==> config.mk <==
export PLATFORM = asap7
export DESIGN_NAME = pipeline_hazard_controller_flat
export DESIGN_NICKNAME = d
export VERILOG_FILES = /design/src/rtl/pipeline_hazard_controller_if.sv /design/src/rtl/pipeline_hazard_controller.sv /design/src/flat_wrapper.sv
export SDC_FILE = /design/constraint.sdc
export NUM_CORES = 1
export LEC_CHECK = 0
export BUFFER_PORTS_ARGS = -buffer_cell BUFx2_ASAP7_75t_R
export CAP_MARGIN = 20
export CORE_AREA = 1 1 7.6 7.8
export CORNER = BC
export CTS_BUF_LIST = BUFx8_ASAP7_75t_R
export CTS_CLUSTER_SIZE = 16
export DETAILED_ROUTE_END_ITERATION = 12
export DIE_AREA = 0 0 8.6 8.8
export PLACE_DENSITY = 0.78
export RECOVER_POWER = 100
export SKIP_LAST_GASP = 1
export SYNTH_ARGS = -nofsm -noshare
export SYNTH_HDL_FRONTEND = slang
export SYNTH_SLANG_ARGS = --single-unit
==> constraint.sdc <==
# times in ps, capacitances in fF
create_clock -name clk -period 210 [get_ports clk]
set_clock_uncertainty 5 [all_clocks]
set_input_delay 31.5 -clock clk [delete_from_list [all_inputs] [get_ports clk]]
set_output_delay 31.5 -clock clk [all_outputs]
set_load 5 [all_outputs]
==> src/rtl/pipeline_hazard_controller_if.sv <==
// pipeline_hazard_controller_if: stage register indices, control bits and hazard-controller outputs
interface pipeline_hazard_controller_if #(parameter int CNT_W = 16);
  logic [1:0] id_rs;
  logic [1:0] id_rt;
  logic id_uses_rs;
  logic id_uses_rt;
  logic id_jump;
  logic id_halt;
  logic [1:0] ex_dest;
  logic [1:0] mem_dest;
  logic [1:0] wb_dest;
  logic ex_reg_write;
  logic mem_reg_write;
  logic wb_reg_write;
  logic ex_mem_read;
  logic ex_redirect;
  logic pc_write;
  logic if_id_write;
  logic if_id_flush;
  logic id_ex_stall;
  logic id_ex_bubble;
  logic halted;
  logic [CNT_W-1:0] stall_cycles;
  modport master (
    output id_rs, id_rt, id_uses_rs, id_uses_rt, id_jump, id_halt,
    output ex_dest, mem_dest, wb_dest, ex_reg_write, mem_reg_write, wb_reg_write,
    output ex_mem_read, ex_redirect,
    input  pc_write, if_id_write, if_id_flush, id_ex_stall, id_ex_bubble, halted, stall_cycles
  );
  modport slave (
    input  id_rs, id_rt, id_uses_rs, id_uses_rt, id_jump, id_halt,
    input  ex_dest, mem_dest, wb_dest, ex_reg_write, mem_reg_write, wb_reg_write,
    input  ex_mem_read, ex_redirect,
    output pc_write, if_id_write, if_id_flush, id_ex_stall, id_ex_bubble, halted, stall_cycles
  );
endinterface

==> src/rtl/pipeline_hazard_controller.sv <==
// pipeline_hazard_controller: stall/flush/halt sequencing for the 5-stage pipeline
// Define HAZARD_FORWARDING_EN when the datapath forwards from EX/MEM and MEM/WB.
module pipeline_hazard_controller #(
  parameter int CNT_W = 16
) (
  input logic clk,
  input logic reset_n,
  pipeline_hazard_controller_if.slave bus
);
  typedef enum logic [1:0] {RUN, FLUSH, DRAIN, HALTED} state_t;
  state_t state, state_nx;
  logic [1:0] drain, drain_nx;
  logic [CNT_W-1:0] cnt;
  logic hazard, ex_hit;
  logic pc_write, if_id_write, if_id_flush, id_ex_stall, id_ex_bubble;
  assign ex_hit = (bus.id_uses_rs && bus.id_rs == bus.ex_dest) || (bus.id_uses_rt && bus.id_rt == bus.ex_dest);
`ifdef HAZARD_FORWARDING_EN
  assign hazard = ex_hit && bus.ex_mem_read && bus.ex_reg_write;
`else
  logic mem_hit, wb_hit;
  assign mem_hit = (bus.id_uses_rs && bus.id_rs == bus.mem_dest) || (bus.id_uses_rt && bus.id_rt == bus.mem_dest);
  assign wb_hit  = (bus.id_uses_rs && bus.id_rs == bus.wb_dest) || (bus.id_uses_rt && bus.id_rt == bus.wb_dest);
  assign hazard  = (ex_hit && bus.ex_reg_write) || (mem_hit && bus.mem_reg_write) || (wb_hit && bus.wb_reg_write);
`endif
  always_comb begin
    state_nx = state;
    drain_nx = drain;
    pc_write = 1'b0;
    if_id_write = 1'b0;
    if_id_flush = 1'b0;
    id_ex_stall = 1'b0;
    id_ex_bubble = 1'b0;
    case (state)
      RUN: begin
        if (bus.ex_redirect) begin
          id_ex_bubble = 1'b1;
          if_id_flush = 1'b1;
          pc_write = 1'b1;
          state_nx = FLUSH;
        end else if (hazard) begin
          id_ex_stall = 1'b1;
        end else if (bus.id_jump) begin
          if_id_flush = 1'b1;
          pc_write = 1'b1;
        end else if (bus.id_halt) begin
          id_ex_stall = 1'b1;
          drain_nx = 2'd2;
          state_nx = DRAIN;
        end else begin
          pc_write = 1'b1;
          if_id_write = 1'b1;
        end
      end
      FLUSH: begin
        pc_write = 1'b1;
        if_id_write = 1'b1;
        state_nx = RUN;
      end
      DRAIN: begin
        id_ex_stall = 1'b1;
        drain_nx = drain - 2'd1;
        state_nx = drain <= 2'd1 ? HALTED : DRAIN;
      end
      default: id_ex_stall = 1'b1;
    endcase
  end
  always_ff @(posedge clk or negedge reset_n) begin
    if (!reset_n) begin
      state <= RUN;
      drain <= 2'd0;
      cnt <= '0;
    end else begin
      state <= state_nx;
      drain <= drain_nx;
      if ((state == RUN || state == DRAIN) && !pc_write && cnt != '1)
        cnt <= cnt + 1'b1;
    end
  end
  // Controls are forced low while reset is held, whatever the inputs.
  assign bus.pc_write     = reset_n && pc_write;
  assign bus.if_id_write  = reset_n && if_id_write;
  assign bus.if_id_flush  = reset_n && if_id_flush;
  assign bus.id_ex_stall  = reset_n && id_ex_stall;
  assign bus.id_ex_bubble = reset_n && id_ex_bubble;
  assign bus.halted       = reset_n && state == HALTED;
  assign bus.stall_cycles = cnt;
endmodule

==> src/flat_wrapper.sv <==
// flat-port wrapper written by rule: the top's interface ports become plain ports
module pipeline_hazard_controller_flat 
#(
  parameter int CNT_W = 16
)
  (clk, reset_n, bus_id_rs, bus_id_rt, bus_id_uses_rs, bus_id_uses_rt, bus_id_jump, bus_id_halt, bus_ex_dest, bus_mem_dest, bus_wb_dest, bus_ex_reg_write, bus_mem_reg_write, bus_wb_reg_write, bus_ex_mem_read, bus_ex_redirect, bus_pc_write, bus_if_id_write, bus_if_id_flush, bus_id_ex_stall, bus_id_ex_bubble, bus_halted, bus_stall_cycles);
  pipeline_hazard_controller_if #(.CNT_W(CNT_W)) bus_i ();
  input logic clk;
  input logic reset_n;
  input wire logic [$bits(bus_i.id_rs)-1:0] bus_id_rs;
  input wire logic [$bits(bus_i.id_rt)-1:0] bus_id_rt;
  input wire logic [$bits(bus_i.id_uses_rs)-1:0] bus_id_uses_rs;
  input wire logic [$bits(bus_i.id_uses_rt)-1:0] bus_id_uses_rt;
  input wire logic [$bits(bus_i.id_jump)-1:0] bus_id_jump;
  input wire logic [$bits(bus_i.id_halt)-1:0] bus_id_halt;
  input wire logic [$bits(bus_i.ex_dest)-1:0] bus_ex_dest;
  input wire logic [$bits(bus_i.mem_dest)-1:0] bus_mem_dest;
  input wire logic [$bits(bus_i.wb_dest)-1:0] bus_wb_dest;
  input wire logic [$bits(bus_i.ex_reg_write)-1:0] bus_ex_reg_write;
  input wire logic [$bits(bus_i.mem_reg_write)-1:0] bus_mem_reg_write;
  input wire logic [$bits(bus_i.wb_reg_write)-1:0] bus_wb_reg_write;
  input wire logic [$bits(bus_i.ex_mem_read)-1:0] bus_ex_mem_read;
  input wire logic [$bits(bus_i.ex_redirect)-1:0] bus_ex_redirect;
  output wire logic [$bits(bus_i.pc_write)-1:0] bus_pc_write;
  output wire logic [$bits(bus_i.if_id_write)-1:0] bus_if_id_write;
  output wire logic [$bits(bus_i.if_id_flush)-1:0] bus_if_id_flush;
  output wire logic [$bits(bus_i.id_ex_stall)-1:0] bus_id_ex_stall;
  output wire logic [$bits(bus_i.id_ex_bubble)-1:0] bus_id_ex_bubble;
  output wire logic [$bits(bus_i.halted)-1:0] bus_halted;
  output wire logic [$bits(bus_i.stall_cycles)-1:0] bus_stall_cycles;
  assign bus_i.id_rs = bus_id_rs;
  assign bus_i.id_rt = bus_id_rt;
  assign bus_i.id_uses_rs = bus_id_uses_rs;
  assign bus_i.id_uses_rt = bus_id_uses_rt;
  assign bus_i.id_jump = bus_id_jump;
  assign bus_i.id_halt = bus_id_halt;
  assign bus_i.ex_dest = bus_ex_dest;
  assign bus_i.mem_dest = bus_mem_dest;
  assign bus_i.wb_dest = bus_wb_dest;
  assign bus_i.ex_reg_write = bus_ex_reg_write;
  assign bus_i.mem_reg_write = bus_mem_reg_write;
  assign bus_i.wb_reg_write = bus_wb_reg_write;
  assign bus_i.ex_mem_read = bus_ex_mem_read;
  assign bus_i.ex_redirect = bus_ex_redirect;
  assign bus_pc_write = bus_i.pc_write;
  assign bus_if_id_write = bus_i.if_id_write;
  assign bus_if_id_flush = bus_i.if_id_flush;
  assign bus_id_ex_stall = bus_i.id_ex_stall;
  assign bus_id_ex_bubble = bus_i.id_ex_bubble;
  assign bus_halted = bus_i.halted;
  assign bus_stall_cycles = bus_i.stall_cycles;
  pipeline_hazard_controller #(.CNT_W(CNT_W)) u_core (.clk(clk), .reset_n(reset_n), .bus(bus_i));
endmodule
==> results.md, run 1 <==
* Status: finished with violations
* Failing checks: negative setup slack
* Crit path launch type: flop
* Flip-flop and latch count after synthesis at 20
* CP Data Arrival Time at 236 ps
* Synth unique cells at 26
* WL per Instance at 1.45 um
* Layout Nets at 260
* Setup ws final at -10.4 ps
* Wire length on M2 at 128 um
* Inst Count DP at 276
* Share of layout cells above drive strength 1 at 44.1%
* Footprint of the multi-input gates at 11.5 um2
* DIE AREA at 75.7 um2
* Core area at 42.3 um2
* # IOs at 43
* Fin cells at 286
* Max-slew violations at 0
* Sink Count at 20
* Post-Route WL at 415 um
* Area delta synth->final at 42.9%
* Largest net degree at the start of global routing at 21
* # DRC at 0
* Compound-Gate Fraction of Synth Area at 9.44%
* M4 Routed Length at 42 um
* # H-tree levels at 1
* Hold/Removal Path Class: in2async
* Commonest cells after routing, fill and taps aside: 36 x BUFx2, 26 x INVx1, 20 x DFFASRHQNx1, 20 x TIEHIx1, 19 x BUFx3
* CTS tree: built
* # setup viols final at 15
* Critical R2R Launch: u_core.bus.stall_cycles[2]
* Rel. slew slack at 79.8%
* Synthesized area per cell at 0.136 um2
* First-pass GRT wire length at 690 um
* Period minus WS final at 220 ps
* CP Data Required Time at 225 ps
* Max-Cap Viols at 0
* Post-DP HPWL at 332 um
* Commonest non-fill, non-tap cell in the layout: BUFx2
* Adder-Cell Fraction of Synth Area at 0%
* DRT Pass-1 Iters at 3
* Tcrit/Tclk final at 105%
* Worst-skew pair later-pin latency at 34 ps
* RSZ-0062 raised after global routing: true
* Sequential fraction of the synthesis area at 36.6%
* Crit-path max FO at 8
* Routability cong. at 0.528
* Slew at the pin closest to its max-slew limit at 64.6 ps
* Crit path kind: reg2reg
* Routed Antenna Nets at 0
* Post-Syn Instances at 152
* Routed wl M3 at 223 um
* Worst setup path endpoint: u_core.bus.stall_cycles[7]
* Vias/cell at 5.82
* Vias at 1664
* Grt ovf at 0
* PortBufs at 41
* LEAKAGE at 20.0 nW
* DR iter-0 viols at 26
* Fin. Hold Viols at 0
* Overall die width at 8.60 um
* CTS root buf: BUFx8
* Hold_buf cts at 0
* Post-synthesis simple-gate area fraction at 26.3%
* Global Route Usage Sum at 7.00%
* Reg area at 7.58 um2
* Die Y at 8.80 um
* Clock Path Buffers at 2
* Pwr Total at 0.310 mW
* Worst VDD drop at 0.00371 V
* Yosys warns at 1
* Starting density of the core at 48.9%
* Largest family of logic cells by synthesized area: simple AND/OR/NAND/NOR gates
* FF-to-FF End: u_core.bus.stall_cycles[7]
* Slack of the worst reg-to-reg path at -10 ps
* Worst r2r path cells at 6
* Antenna Cells at 0
* Placement Rows at 24
* Pwr dens at 10500 nW/um2
* Number of global-route vias before repair at 1610
* Setup crit end kind: flop
* XOR/XNOR Fraction of Synth Area at 19.9%
* CTS Buf Count at 3
* Synthesized cell area at 20.7 um2
* Fillers at 222
* Worst Setup SP: u_core.bus.stall_cycles[2]
* Clock transition at the registers of the reported paths at 11 ps
* Fmax at 4540 MHz
==> state kept, by name, summed over array words and instances (netlist names) <==
name                     cells
u_core.drain                 2
u_core.state                 2
u_core.bus.stall_cycles     16
==> synthesized netlist by cell type, drive strengths merged <==
| master | number | share of area, % |
|---|---|---|
| INV | 27 | 5.7 |
| XNOR2 | 25 | 20 |
| DFFASRHQN | 20 | 37 |
| AND3 | 12 | 5.1 |
| AND4 | 11 | 5.7 |
| AO21 | 8 | 3.4 |
| OR3 | 7 | 3.0 |
| OR4 | 7 | 3.5 |
| AND2 | 6 | 2.5 |
| AOI21 | 6 | 3.4 |
| NOR2 | 5 | 2.1 |
| BUF | 4 | 1.8 |
| NAND2 | 3 | 1.3 |
| OR5 | 3 | 1.8 |
| OA21 | 2 | 0.99 |
| OAI21 | 2 | 1.1 |
| AND5 | 1 | 0.56 |
| NOR3 | 1 | 0.77 |
| OA211 | 1 | 0.56 |
| TIEHI | 1 | 0.21 |
==> routing by layer <==
layer / vias to the layer above / part of all wire (%) / track usage (%)
M5: 0 / 4.8 / 2.93
M6: 0 / 0 / 0
M7: - / 0 / 0
M4: 25 / 10 / 2.47
M2: 885 / 31 / 13.1
M1: 652 / - / -
M3: 102 / 54 / 15.4
==> metrics by stage <==
stage | setup slack [ps] | hold slack (ps) | area [um2] | setup TNS, ps | utilization [%]
6_report | -10.4 | 20.2 | 29.6 | -99.2 | 69.9
5_1_grt | -14.5 | 22.9 | 29.6 | -158 | 69.9
4_1_cts | -11.5 | 15.3 | 29.6 | -102 | 69.9
3_5_place_dp | -21.3 | 34.4 | 27.4 | -209 | 64.6
3_3_place_gp | -20.6 | 34.7 | 27.4 | -195 | 64.6
2_1_floorplan | -12.5 | 9.60 | 21.5 | -85.1 | -
==> worst max-delay path, cell delays in order (launching register included) <==
cell,delay (ps)
DFFASRHQNx1,45
OR5x1,37
OR4x1,33
OR4x2,42
AND4x2,18
AND3x2,17
XNOR2x1,9
==> layout make-up <==
type | count | area share [%]
well taps | 48 | 4.73
tie cells | 20 | 2.96
multi-input cells | 100 | 39.0
clock buffers | 4 | 2.37
flip-flops and latches | 20 | 25.6
inverters | 27 | 4.04
repair buffers | 67 | 21.3
==> report_power, final <==
part | leakage [nW] | switching (mW) | internal [mW]
registers | 2.38 | 0.00129 | 0.109
clock network | 0.609 | 0.0463 | 0.0860
logic | 17.0 | 0.0288 | 0.0393
total | 20.0 | 0.0764 | 0.234
==> what timing repair did <==
item,in CTS,in global routing
pin swaps,20,5
resized for setup,36,1
endpoints found under the setup margin,16,16
endpoints found under the hold margin,0,0
setup buffers,6,0
==> cells by family after synthesis <==
kind of cell              Yosys count
other                               1
and+or+nand+nor                    56
xor gates and xnor gates           25
DFF                                20
AOI/OAI and AO/OA                  19
buffers and inverters              31
==> worst min path at each step <==
stage | cells after the start | endpoint | start | slack [ps]
2_1_floorplan | 0 | u_core.bus.stall_cycles[0] | reset_n | 10
4_1_cts | 2 | u_core.bus.stall_cycles[1] | reset_n | 15
3_3_place_gp | 1 | u_core.bus.stall_cycles[15] | u_core.bus.stall_cycles[15] | 35
6_report | 2 | u_core.bus.stall_cycles[1] | reset_n | 20
5_1_grt | 2 | u_core.bus.stall_cycles[1] | reset_n | 23
3_5_place_dp | 1 | u_core.bus.stall_cycles[15] | u_core.bus.stall_cycles[15] | 34
No activity file was read; power rests on OpenSTA's default activity.
==> run 2: changes to the inputs <==
- PLACE_DENSITY: 0.78 -> 0.81
==> run 2 against run 1 <==
Net effect: final area about the same; sequential power about the same; clock-buffer cell count down 1; sequential cell count unchanged; routed wire length up 3.4%; worst hold slack worse by 1.1 ps; core utilization down 0.069 points; highest routed layer unchanged; setup slack better by 0.36 ps; via count up 0.12%; the flow still finishes with violations (negative setup slack).
==> results.md, run 2 (same netlist as run 1, synthesis figures left out) <==
* Critical R2R Launch: u_core.bus.stall_cycles[1]
* Switching part of the total at 25.8%
* Clock Path Buffers at 2
* # setup viols final at 14
* Max-Cap Viols at 0
* Worst-skew pair later-pin latency at 34 ps
* Clock transition at the registers of the reported paths at 11 ps
* Vias/cell at 5.80
* Internal at 0.211 mW
* Global Route Usage Sum at 7.39%
* Fin. Hold Viols at 0
* CTS tree: built
* Layout Nets at 262
* Setup TNS at -85.6 ps
* Share of layout cells above drive strength 1 at 43.9%
* Hold/Removal Path Class: in2async
* Inst Count DP at 277
* PortBufs at 41
* Pwr dens at 9630 nW/um2
* Sw Pwr at 0.0733 mW
* Worst r2r path cells at 6
* Routability cong. at 0.529
* Number of global-route vias before repair at 1599
* Clock share of power at 38.0%
* Status: finished with violations
* CTS Buf Count at 3
* Slack of the worst reg-to-reg path at -10 ps
* Setup ws final at -10.1 ps
* Pwr Total at 0.284 mW
* Largest net degree at the start of global routing at 21
* Worst setup path endpoint: u_core.bus.stall_cycles[5]
* Commonest cells after routing, fill and taps aside: 35 x BUFx2, 26 x INVx1, 21 x BUFx3
* Post-DP HPWL at 332 um
* Post-Place Setup Slack at -21.3 ps
* Hold Worst Slack at 19.1 ps
* DRT Pass-1 Iters at 4
* Rel. slew slack at 79.2%
* Antenna Cells at 0
* Vias at 1666
* Fin cells at 287
* Setup crit end kind: flop
* Placement Rows at 24
* Slew at the pin closest to its max-slew limit at 66.4 ps
* Max FFs per register at 16
* WL per Instance at 1.49 um
* RSZ-0062 raised after global routing: true
* Sink Count at 20
* Post-route cell area at 29.6 um2
* Worst VDD drop at 0.00279 V
* LEAKAGE at 20.2 nW
* Max-slew violations at 0
* # H-tree levels at 1
* Fmax at 4540 MHz
* Hold_buf cts at 0
* CTS root buf: BUFx8
* Crit path kind: reg2reg
* # DRC at 0
* Failing checks: negative setup slack
* Tcrit/Tclk final at 105%
* Grt ovf at 0
* Overall die width at 8.60 um
* DIE AREA at 75.7 um2
* Crit path launch type: flop
* Max incr delay on CP at 47 ps
* Sequential power share at 38.6%
* Post-Route WL at 429 um
* DR iter-0 viols at 37
* # IOs at 43
* Area after DPL at 27.5 um2
* Crit-path max FO at 5
* Worst Setup SP: u_core.bus.stall_cycles[1]
* Die Y at 8.80 um
* Period minus WS final at 220 ps
* CP max stage cell: DFFASRHQNx1
* CP cell instances: OR5x1 -> OR4x1 -> OR4x2 -> AND2x2 -> AND3x1 -> XNOR2x1
* CP Data Required Time at 224 ps
* Combinational Power Share at 23.4%
* Commonest non-fill, non-tap cell in the layout: BUFx2
* FF-to-FF End: u_core.bus.stall_cycles[5]
* Area delta synth->final at 42.7%
* Starting density of the core at 48.9%
* Fin util at 69.8%
* CP Data Arrival Time at 234 ps
* Routed Antenna Nets at 0
* First-pass GRT wire length at 722 um
* Core area at 42.3 um2
-- run 2: cell types whose count changed in the layout (fill, tap and decap cells not counted), sizes merged --
cell / before / now
OR4: 7 / 8
-- run 2: layout make-up --
cell class | count | area [um2]
Fill cell | 223 | 12.8
Tie cell | 20 | 0.875
Inverter | 27 | 1.20
Timing Repair Buffer | 68 | 6.34
Tap cell | 48 | 1.40
Multi-Input combinational cell | 101 | 11.6
Sequential cell | 20 | 7.58
Clock buffer | 3 | 0.525
-- run 2: timing repair --
action,CTS,global route
cloned,1,0
setup buffers,5,1
setup endpoints to repair,14,16
gates resized for setup,29,7
pin swaps,26,14
-- run 2: worst min-delay path by stage --
stage | endpoint | cells past startpoint
final | u_core.drain[1] | 2
after global routing | u_core.drain[1] | 2
after CTS | u_core.bus.stall_cycles[1] | 2
after detailed placement | u_core.bus.stall_cycles[15] | 1
after global placement | u_core.bus.stall_cycles[15] | 1
after floorplan | u_core.bus.stall_cycles[0] | 0
-- run 2: per-layer routing --
| layer | routed length [um] | track usage (%) |
|---|---|---|
| M2 | 140 | 13.5 |
| M3 | 231 | 16.8 |
| M4 | 40 | 2.68 |
| M5 | 16 | 2.70 |
| M6 | 0 | 0 |
| M7 | 0 | 0 |
-- run 2: power groups by stage --
stage | registers [mW] | clock network, mW | logic (mW)
3_5_place_dp | 0.112 | 0 | 0.0575
4_1_cts | 0.110 | 0.110 | 0.0643
6_report | 0.110 | 0.108 | 0.0665
3_3_place_gp | 0.112 | 0 | 0.0571
5_1_grt | 0.110 | 0.113 | 0.0692
2_1_floorplan | 0.112 | 0 | 0.0366
-- run 2: critical path, delay by kind of cell, from the launching register on --
family / cells / cell delay [ps]
DFF: 1 / 47
xor gates and xnor gates: 1 / 9
and+or+nand+nor: 5 / 143
==> run 3: changes to the inputs <==
- CELL_PAD_IN_SITES_DETAIL_PLACEMENT: unset -> 2
- CELL_PAD_IN_SITES_GLOBAL_PLACEMENT: unset -> 2
- CORE_AREA: 1 1 7.6 7.8 -> 1 1 9.2 9.4
- DIE_AREA: 0 0 8.6 8.8 -> 0 0 10.2 10.4
- RECOVER_POWER: 100 -> 25
==> run 3 against run 2 <==
Net effect: critical endpoint is now bus_id_ex_stall; worst hold slack got worse by 8.7 ps; the flow still finishes with violations (negative setup slack); setup slack got worse by 2.2 ps; total power increased by 1.7%; via count increased by 1.7%; combinational power increased by 5.1%; sequential share of layout area decreased by 0.88 points; first-iteration DRC count decreased by 14%; largest power group unchanged; register-to-register slack about the same; non-clock buffer count increased by 7; highest routed layer unchanged.
==> results.md, run 3 (same netlist as run 1, synthesis figures left out) <==
* PortBufs at 41
* Routed wl M3 at 277 um
* Routed Antenna Nets at 0
* Slew at the pin closest to its max-slew limit at 59.3 ps
* Fmax at 4500 MHz
* Vias/cell at 5.56
* Clock transition at the registers of the reported paths at 11 ps
* CP Data Required Time at 174 ps
* # H-tree levels at 1
* # DRC at 0
* CP Data Arrival Time at 186 ps
* Period minus WS final at 222 ps
* Setup crit end kind: output pin
* Routability cong. at 0.534
* Number of global-route vias before repair at 1752
* Area delta synth->final at 47.8%
* Global Route Usage Sum at 6.18%
* Setup ws final at -12.2 ps
* Hold Worst Slack at 10.4 ps
* Share of layout cells above drive strength 1 at 45.7%
* Post-Route WL at 518 um
* Clock Path Buffers at 2
* Hold/Removal Path Class: in2async
* Fin. Hold Viols at 0
* Crit-path max FO at 3
* Crit path kind: in2out
* CTS root buf: BUFx8
* Commonest cells after routing, fill and taps aside: 35 x BUFx3, 28 x BUFx2, 26 x INVx1
* M4 Routed Length at 41 um
* Pwr dens at 9460 nW/um2
* WL per Instance at 1.70 um
* Max-Cap Viols at 0
* Wire length on M2 at 183 um
* Rel. slew slack at 81.5%
* Antenna Cells at 0
* DIE AREA at 106 um2
* LEAKAGE at 21.4 nW
* Failing checks: negative setup slack
* # IOs at 43
* Largest net degree at the start of global routing at 19
* Max-slew violations at 0
* Vias at 1695
* Overall die width at 10.2 um
* Fin util at 46.3%
* CTS tree: built
* Worst-skew pair later-pin latency at 34 ps
* CTS Buf Count at 3
* Crit path launch type: input pin
* DRT Pass-1 Iters at 3
* Layout Nets at 268
* Core area at 66.0 um2
* First-pass GRT wire length at 829 um
* Grt ovf at 0
* Placement Rows at 30
* Setup TNS at -103 ps
* Status: finished with violations
* # setup viols final at 15
* Max FFs per register at 16
* Die Y at 10.4 um
* Post-DP HPWL at 396 um
* Post-Place Setup Slack at -24.5 ps
* Sink Count at 20
* Commonest non-fill, non-tap cell in the layout: BUFx3
* Tcrit/Tclk final at 106%
* Starting density of the core at 31.3%
* RSZ-0062 raised after global routing: true
* DR iter-0 viols at 32
* Worst VDD drop at 0.00260 V
## run 3: per-layer routing
layer	track usage, %	part of all wire, %	up-vias
M2	11.9	35	946
M6	0	0	0
M3	13.7	53	67
M1	-	-	666
M4	2.28	7.9	16
M7	0	0	-
M5	2.00	3.1	0
## run 3: stage by stage
step                      power [mW]  instance area [um2]  cells
final                          0.289                 30.6    305
after global routing           0.297                 30.6    305
after CTS                      0.287                 30.1    302
after detailed placement       0.171                 28.1    292
after global placement         0.170                 28.1    292
after floorplan                0.149                 21.5    171
## run 3: worst max-delay path, stage by stage
cell and delay [ps]:
BUFx6f 9, XNOR2x2 23, AND4x1 12, AO21x1 18
OR3x1 27, OA211x2 28, OA21x2 20, BUFx6f 14
## run 3: what timing repair did
action                                 in CTS  in global routing
hold buffers                                1                  0
setup endpoints to repair                  14                 16
endpoints found under the hold margin       6                  0
setup buffers                               6                  3
gates resized for setup                    29                  7
pin swaps                                  31                 12
## run 3: final timing paths
kind	cells after the start	endpoint	from	slack, ps
worst max-delay path	8	bus_id_ex_stall	bus_wb_dest[1]	-12
worst min-delay path	2	u_core.bus.stall_cycles[9]	reset_n	10
worst max register to register	6	u_core.bus.stall_cycles[7]	u_core.bus.stall_cycles[0]	-10
worst min register to register	1	u_core.bus.stall_cycles[15]	u_core.bus.stall_cycles[15]	35
max in group asynchronous	3	u_core.drain[0]	reset_n	145
min in group clk	3	u_core.state[0]	bus_ex_redirect	25
## run 3: area by class of cell
| class | count | area [um2] |
|---|---|---|
| fill | 447 | 35.4 |
| tap | 60 | 1.75 |
| sequential | 20 | 7.58 |
| timing repair buffer | 75 | 7.14 |
| clock buffer | 3 | 0.525 |
| tie | 20 | 0.875 |
| multi-input combinational | 100 | 11.5 |
| inverter | 27 | 1.20 |
## run 3: report_power, final
part	switching, mW	leakage, nW	internal, mW
logic	0.0296	18.6	0.0402
registers	0.00144	2.38	0.109
clock network	0.0447	0.457	0.0649
total	0.0757	21.4	0.214
